[config.mk]
export PLATFORM = asap7
export DESIGN_NAME = neo_f0_slotled
export DESIGN_NICKNAME = d
export VERILOG_FILES = /design/src/rtl/neo_f0_pkg.sv /design/src/rtl/neo_led_shifter.sv /design/src/rtl/neo_f0_slotled.sv
export SDC_FILE = /design/constraint.sdc
export NUM_CORES = 1
export LEC_CHECK = 0
export BUFFER_PORTS_ARGS = -buffer_cell BUFx2_ASAP7_75t_R
export CAP_MARGIN = 5
export CORE_MARGIN = 0.75
export CORE_UTILIZATION = 62
export CORNER = TC
export DETAILED_ROUTE_END_ITERATION = 10
export PLACE_DENSITY_LB_ADDON = 0.25
export SLEW_MARGIN = 20
export SYNTH_ARGS = -nofsm -noshare
export SYNTH_HDL_FRONTEND = slang
export SYNTH_SLANG_ARGS = --single-unit
[constraint.sdc]
# times in ps, capacitances in fF
create_clock -name CLK_24M -period 610 [get_ports CLK_24M]
set_clock_uncertainty 20 [all_clocks]
set_input_delay 122 -clock CLK_24M [delete_from_list [all_inputs] [get_ports CLK_24M]]
set_output_delay 122 -clock CLK_24M [all_outputs]
set_load 1 [all_outputs]
[src/rtl/neo_f0_pkg.sv]
// Shared definitions for the NEO-F0 slot select / LED latch block.
package neo_f0_pkg;

  // Register select encodings driven by NEO-C1
  localparam logic [1:0] REG_SLOT       = 2'b00;
  localparam logic [1:0] REG_LEDLATCHES = 2'b01;
  localparam logic [1:0] REG_LEDDATA    = 2'b10;

  // LED shifter FSM states
  localparam logic [2:0] ST_IDLE     = 3'd0;
  localparam logic [2:0] ST_LOAD     = 3'd1;
  localparam logic [2:0] ST_SHIFT_LO = 3'd2;
  localparam logic [2:0] ST_SHIFT_HI = 3'd3;
  localparam logic [2:0] ST_LATCH    = 3'd4;
  localparam logic [2:0] ST_GAP      = 3'd5;

  // Active-low one-hot decode of a slot index; out-of-range ids select nothing
  function automatic logic [7:0] slot_onehot_n(input int unsigned id, input int unsigned count);
    logic [7:0] r;
    r = '1;
    if (id < count && id < 8) r[id[2:0]] = 1'b0;
    return r;
  endfunction

endpackage

[src/rtl/neo_led_shifter.sv]
// Serial LED latch shifter: queues latch requests, shifts the data register
// out MSB first on led_clk, then pulses the selected device's latch line.
module neo_led_shifter
  import neo_f0_pkg::*;
#(
  parameter int LED_LATCHES = 2,
  parameter int LED_BITS    = 8,
  parameter int SHIFT_DIV   = 12
) (
  input  logic                   clk,
  input  logic                   rst_n,
  input  logic                   data_wr,
  input  logic [LED_BITS-1:0]    data_in,
  input  logic                   mask_wr,
  input  logic [LED_LATCHES-1:0] mask_in,
  output logic                   led_clk,
  output logic                   led_data,
  output logic [LED_LATCHES-1:0] led_latch,
  output logic                   busy
);

  localparam int DIV_W = $clog2(SHIFT_DIV + 1);
  localparam int CNT_W = (LED_BITS > 1) ? $clog2(LED_BITS) : 1;
  localparam int SEL_W = (LED_LATCHES > 1) ? $clog2(LED_LATCHES) : 1;
  localparam logic [DIV_W-1:0] DIV_LOAD = DIV_W'(SHIFT_DIV - 1);
  localparam logic [CNT_W-1:0] BIT_LOAD = CNT_W'(LED_BITS - 1);

  logic [2:0]             state;
  logic [DIV_W-1:0]       div;
  logic [CNT_W-1:0]       bitcnt;
  logic [LED_BITS-1:0]    data_reg;
  logic [LED_BITS-1:0]    shreg;
  logic [LED_BITS-1:0]    shifted;
  logic [LED_LATCHES-1:0] pending;
  logic [LED_LATCHES-1:0] clr_mask;
  logic [SEL_W-1:0]       low_idx;
  logic [SEL_W-1:0]       sel;

  assign shifted  = shreg << 1;
  assign clr_mask = (state == ST_LOAD) ? (LED_LATCHES'(1) << low_idx) : '0;

  // Lowest pending device wins (priority toward latch 0)
  always_comb begin
    low_idx = '0;
    for (int i = LED_LATCHES - 1; i >= 0; i--)
      if (pending[i]) low_idx = SEL_W'(i);
  end

  // Data register: host may rewrite freely; LOAD takes a snapshot
  always_ff @(posedge clk or negedge rst_n)
    if (!rst_n)       data_reg <= '0;
    else if (data_wr) data_reg <= data_in;

  // Pending mask: LOAD clears its bit first, so a same-cycle write can re-arm it
  always_ff @(posedge clk or negedge rst_n)
    if (!rst_n) pending <= '0;
    else        pending <= (pending & ~clr_mask) | (mask_wr ? mask_in : '0);

  // Transfer sequencer: divider, bit counter, shift register and device select
  always_ff @(posedge clk or negedge rst_n)
    if (!rst_n) begin
      state    <= ST_IDLE;
      div      <= '0;
      bitcnt   <= '0;
      shreg    <= '0;
      led_data <= 1'b0;
      sel      <= '0;
    end else begin
      case (state)
        ST_IDLE:
          if (|pending) state <= ST_LOAD;
        ST_LOAD: begin
          shreg    <= data_reg;
          bitcnt   <= BIT_LOAD;
          led_data <= data_reg[LED_BITS-1];
          sel      <= low_idx;
          div      <= DIV_LOAD;
          state    <= ST_SHIFT_LO;
        end
        ST_SHIFT_LO:
          if (div == '0) begin
            div   <= DIV_LOAD;
            state <= ST_SHIFT_HI;
          end else div <= div - 1'b1;
        ST_SHIFT_HI:
          if (div == '0) begin
            div <= DIV_LOAD;
            if (bitcnt == '0) begin
              led_data <= 1'b0;
              state    <= ST_LATCH;
            end else begin
              shreg    <= shifted;
              led_data <= shifted[LED_BITS-1];
              bitcnt   <= bitcnt - 1'b1;
              state    <= ST_SHIFT_LO;
            end
          end else div <= div - 1'b1;
        ST_LATCH:
          if (div == '0) begin
            div   <= DIV_LOAD;
            state <= ST_GAP;
          end else div <= div - 1'b1;
        ST_GAP:
          if (div == '0) state <= (|pending) ? ST_LOAD : ST_IDLE;
          else           div   <= div - 1'b1;
        default: state <= ST_IDLE;
      endcase
    end

  assign led_clk   = (state != ST_SHIFT_LO);
  assign led_latch = (state == ST_LATCH) ? (LED_LATCHES'(1) << sel) : '0;
  assign busy      = (state != ST_IDLE) | (|pending);

endmodule

[src/rtl/neo_f0_slotled.sv]
// NEO-F0 slot select register and decode, plus the serial LED latch path.
module neo_f0_slotled
  import neo_f0_pkg::*;
#(
  parameter int SLOT_COUNT  = 6,
  parameter int SLOT_BITS   = 3,
  parameter int LED_LATCHES = 2,
  parameter int LED_BITS    = 8,
  parameter int SHIFT_DIV   = 12
) (
  input  logic                   CLK_24M,
  input  logic                   nRESET,
  input  logic                   nREGWR,
  input  logic [1:0]             REG_SEL,
  input  logic [7:0]             WDATA,
  output logic [SLOT_COUNT-1:0]  nSLOT,
  output logic [SLOT_BITS-1:0]   SLOT_ID,
  output logic                   LED_CLK,
  output logic                   LED_DATA,
  output logic [LED_LATCHES-1:0] LED_LATCH,
  output logic                   BUSY
);

  logic                 slot_wr;
  logic                 led_data_wr;
  logic                 led_mask_wr;
  logic [SLOT_BITS-1:0] wr_slot;

  assign slot_wr     = !nREGWR && (REG_SEL == REG_SLOT);
  assign led_mask_wr = !nREGWR && (REG_SEL == REG_LEDLATCHES);
  assign led_data_wr = !nREGWR && (REG_SEL == REG_LEDDATA);
  assign wr_slot     = WDATA[SLOT_BITS-1:0];

  // Slot register: out-of-range writes fall back to slot 0
  always_ff @(posedge CLK_24M or negedge nRESET)
    if (!nRESET)      SLOT_ID <= '0;
    else if (slot_wr) SLOT_ID <= (32'(wr_slot) < SLOT_COUNT) ? wr_slot : '0;

  assign nSLOT = SLOT_COUNT'(slot_onehot_n(32'(SLOT_ID), SLOT_COUNT));

  neo_led_shifter #(
    .LED_LATCHES (LED_LATCHES),
    .LED_BITS    (LED_BITS),
    .SHIFT_DIV   (SHIFT_DIV)
  ) u_shifter (
    .clk       (CLK_24M),
    .rst_n     (nRESET),
    .data_wr   (led_data_wr),
    .data_in   (WDATA[LED_BITS-1:0]),
    .mask_wr   (led_mask_wr),
    .mask_in   (WDATA[LED_LATCHES-1:0]),
    .led_clk   (LED_CLK),
    .led_data  (LED_DATA),
    .led_latch (LED_LATCH),
    .busy      (BUSY)
  );

endmodule
# Yosys cells after proc, flatten, opt, wreduce, memory -nomap -nowiden
# Cells that the tools add are included.
dict set report classes {
  n_addsub 2
  order_cmp 4
  eq_ne 15
  n_shift 2
  mux 29
  bitwise 5
  n_reduce_logical 18
}
# op n
set ops {}
lappend ops {{$mux W3} 9}
lappend ops {{$pmux W3 S6} 1}
lappend ops {{$mux W7} 2}
lappend ops {{$pmux W7 S2} 1}
lappend ops {{$pmux W4 S3} 1}
lappend ops {{$ne A2 B1 Y1 const B} 5}
lappend ops {{$mux W4} 2}
lappend ops {{$eq A3 B2 Y1 const B} 2}
lappend ops {{$eq A3 B3 Y1 const B} 2}
lappend ops {{$logic_not A3 Y1} 2}
lappend ops {{$lt A3 B3 Y1 const B} 2}
lappend ops {{$mux W1} 6}
lappend ops {{$mux W2} 3}
lappend ops {{$mux W6} 1}
lappend ops {{$not A6 Y6} 1}
lappend ops {{$pmux W3 S2} 1}
lappend ops {{$reduce_bool A3 Y1} 2}
lappend ops {{$reduce_and A5 Y1} 1}
lappend ops {{$logic_and A1 B1 Y1} 4}
lappend ops {{$logic_not A4 Y1} 1}
lappend ops {{$lt A3 B4 Y1 const B} 1}
lappend ops {{$ne A2 B2 Y1 const B} 2}
lappend ops {{$reduce_and A2 Y1} 2}
lappend ops {{$shl A1 B1 Y2 const A} 2}
lappend ops {{19 further kinds} 19}
dict set report totals {
  ff_bits 32
  inputBits 13
  out_inout_bits 14
  word_cells 84
}

# Depth between registers and ports, before layout
dict set report depth {
  ltp_word 7
  mapped_depth 6
  depth_no_buf 4
}

# Hierarchy
# From an unflattened synthesis, not the netlist that was laid out.
dict set report unflattened {
  hier_cells 191
  area_unflattened_um2 26.448
}
# module n_inst cells_per_inst area_each_um2 seq_area_each_um2
set by_module_without_submodules {}
lappend by_module_without_submodules {neo_led_shifter 1 162 23.153 10.993}
lappend by_module_without_submodules {neo_f0_slotled 1 29 3.295 1.137}

# Worst setup path after synthesis
# Ideal clock, no wire load.
dict set report synth_timing {
  path_type {register to output}
  startpoint {reg u_shifter.state[0]}
  endpoint {out LED_LATCH[1]}
  arrival_time_ps 179.0
  t_required_ps 468.0
  path_slack_ps 289.0
  stages_incl_launch_ff 6
  n_path_buf 2
  path_cell_list {DFFASRHQNx1 BUFx2 INVx1 BUFx3 OR4x1 INVx1}
}
dict set report synth_via {
  elab_chain_cells 2
}
# element line_no
set synth_rtl {}
lappend synth_rtl {{start, declared} neo_led_shifter.sv:28} ;# logic [2:0] state;
lappend synth_rtl {{start signal, assigned} neo_led_shifter.sv:104} ;# if (div == '0) state <= (|pending) ? ST_LOAD : ST_IDLE;
lappend synth_rtl {{$eq A3 B3 Y1} neo_led_shifter.sv:111} ;# assign led_latch = (state == ST_LATCH) ? (LED_LATCHES'(1) << sel) : '0;
lappend synth_rtl {{$mux W2} neo_led_shifter.sv:111}
lappend synth_rtl {{end, declared} neo_f0_slotled.sv:20} ;# output logic [LED_LATCHES-1:0] LED_LATCH,
# No other way between the ends.

# Final worst setup path
dict set report layout_timing {
  startpoint {reg u_shifter.state[1]}
  endpoint {out LED_LATCH[1]}
}
# Same word-level chain as after synthesis.

==> reports/metrics.yaml <==
detailed_routing:
  drt-initial-drc-count: 48
  ant_nets: 0
  routed_wl_um: 415
  wl_m4_um: 37
  via_per_inst: 6.30
  drc: 0
  wl_per_cell_um: 1.46
  first_pass_iters: 2
  wirelength_m2_um: 153
  route.m3.wl_um: 214
  vias: 1795
global_route:
  grt_pass1_wl_um: 694
  grt_use_m3_pct: 16.4
  track_usage_pct: 8.11
  m4_usage_pct: 2.90
  m2_usage_pct: 18.0
  grt_max_degree: 33
  grt_pass1_vias: 1604
  grt-busiest-layer: "M2"
  gr-total-overflow: 0
power:
  p_int_w: 0.000153
  switching_share_pct: 37.8
  switchingPower_w: 0.0000933
  pwr-share-comb_pct: 40.5
  seq_power_share_pct: 42.8
  power_density_mw_per_mm2: 8100
  p_clk_share_pct: 16.6
  leakage_nw: 19.2
  irDropWorstVdd_v: 0.00301
setup_path:
  cp.arrival_ps: 292
  startpoint_type: "flip-flop"
  required_ps: 468
  path_class: "flip-flop to primary output"
  cp-end-kind: "primary output"
  crit_path_max_fanout: 14
sta:
  rsz0062_at_grt: "no"
  hold_violations: 0
  timing.fmax_ghz: 2.31
  final.setup.tns_ps: 0
  period_share_pct: 71.1
  setup_viol: 0
  drv_slew: 0
  min_period_ps: 434
  worstMarginPinSlew_ps: 144
  relSlewSlack_pct: 55.1
die:
  core_um2: 40.2
  die_y_um: 8.00
  io_pins: 27
  num_rows: 23
  initial_utilization_pct: 65.0
  dieWidth_um: 8.00
  die_area_um2: 63.9
logic_synthesis:
  synth_area_per_cell_um2: 0.141
  ys.flop_type: "DFFASRHQNx1"
  synth_cell_types: 33
  ys.warnings.count: 1
  postSynthCellCount: 186
  ys_seq_elements: 32
  seq_area_frac_synth_pct: 46.4
  synthArstFlopShare_pct: 100
  synthesis.area_um2: 26.2
clocking:
  numCtsBuffers: 5
  insertion_delay_ps: 51
  clockRootBuffer: "BUFx2"
  cts_resized: 0
  clk_pin_slew_ps: 31
  postCtsSetupBuffers: 0
  htreeDepth: 2
  numClockSinks: 32
  ctsLongestPathBuffers: 2
  cts_hold_buf: 0
  cts_tree: "done"
final_layout:
  final_cell_mix: "32 x DFFASRHQNx1, 32 x TIEHIx1, 31 x BUFx2"
  postLayoutCoreUtil_pct: 75.7
  num_antenna_cells: 0
  final_area_um2: 30.4
  largest_reg_flops: 8
  fin_nets: 251
  synthToLayoutAreaGrowth_pct: 16.4
  drive_gt1_share_pct: 20.9
run:
  max-cap-violations: 0
place:
  post-dp-hpwl_um: 302
  io_buffers: 26
  postPlaceCellArea_um2: 29.7
  place_congestion: 0.512
min_path:
  hold_class: "flip-flop to flip-flop"
run_status:
  outcome: "finished clean"
==> cells by family (layout without fill, tap and decap cells) <==
family / Yosys count / count (layout) / synth area share (%)
simple gates: 58 / 58 / 21.4
compound gates: 54 / 54 / 22.1
buf+inv: 39 / 61 / 8.70
flops: 32 / 32 / 46.4
xor+xnor: 2 / 2 / 1.23
other cells: 1 / 32 / 0.167
==> layout make-up <==
| class | instances | area (um2) |
|---|---|---|
| multi-input cells | 114 | 11.7 |
| clock inverters | 1 | 0.0729 |
| flip-flops and latches | 32 | 12.1 |
| repair buffers | 26 | 1.90 |
| clock buffers | 7 | 0.714 |
| fillers | 215 | 9.80 |
| well taps | 46 | 1.34 |
| inverters | 27 | 1.18 |
| tie cells | 32 | 1.40 |
==> synthesized netlist by cell type (all sizes together), types with 2 or more instances <==
cell type	n	share of area [%]
AO21	25	8.4
AND4	11	4.5
DFFASRHQN	32	46
NOR2	11	3.7
OA21	3	1.2
INV	27	4.5
NAND2	6	2.2
OAI21	9	4.0
AND3	7	2.4
AND5	2	0.89
AOI21	7	3.1
AOI211	3	2.0
AO32	3	1.3
OR3	12	4.0
OR4	3	1.2
AND2	4	1.3
BUF	12	4.2
==> routing by layer <==
metal	part of all wire [%]	vias to the layer above
M6	0	0
M7	0	-
M1	-	712
M3	52	94
M4	8.9	22
M2	37	967
M5	2.4	0
==> path summary, 6_finish.rpt <==
path,start,end,slack [ps],cells after the start
setup / recovery,u_shifter.state[1],LED_LATCH[1],176,4
hold / removal,u_shifter.sel,u_shifter.sel,38,1
setup reg to reg,u_shifter.state[1],u_shifter.div[3],264,4
hold reg to reg,u_shifter.sel,u_shifter.sel,38,1
max in group asynchronous,nRESET,u_shifter.shreg[0],467,1
min in group asynchronous,nRESET,u_shifter.div[2],68,1
==> power groups by stage <==
stage | Clock, W | Combinational, W | Sequential (W)
finish | 0.0000410 | 0.000100 | 0.000106
global route | 0.0000434 | 0.000106 | 0.000107
CTS | 0.0000414 | 0.000100 | 0.000105
detailed placement | 0 | 0.0000996 | 0.000107
global placement | 0 | 0.0000986 | 0.000107
floorplan | 0 | 0.0000933 | 0.000102
==> worst max-delay path, cell delays in order (launching register included) <==
cell	delay, ps
DFFASRHQNx1	99
INVx1	64
OR4x1	49
INVx1	9
BUFx2	18
==> metrics by stage <==
step | hold slack, ps | total power (W) | worst slack (ps) | cells
6_report | 38.1 | 0.000247 | 176 | 285
3_3_place_gp | 39.9 | 0.000206 | 242 | 277
2_1_floorplan | 36.6 | 0.000196 | 289 | 217
5_1_grt | 40.3 | 0.000256 | 163 | 285
3_5_place_dp | 40.6 | 0.000207 | 238 | 277
4_1_cts | 38.7 | 0.000247 | 176 | 285
Note: power is estimated with default switching activity, not from simulation.
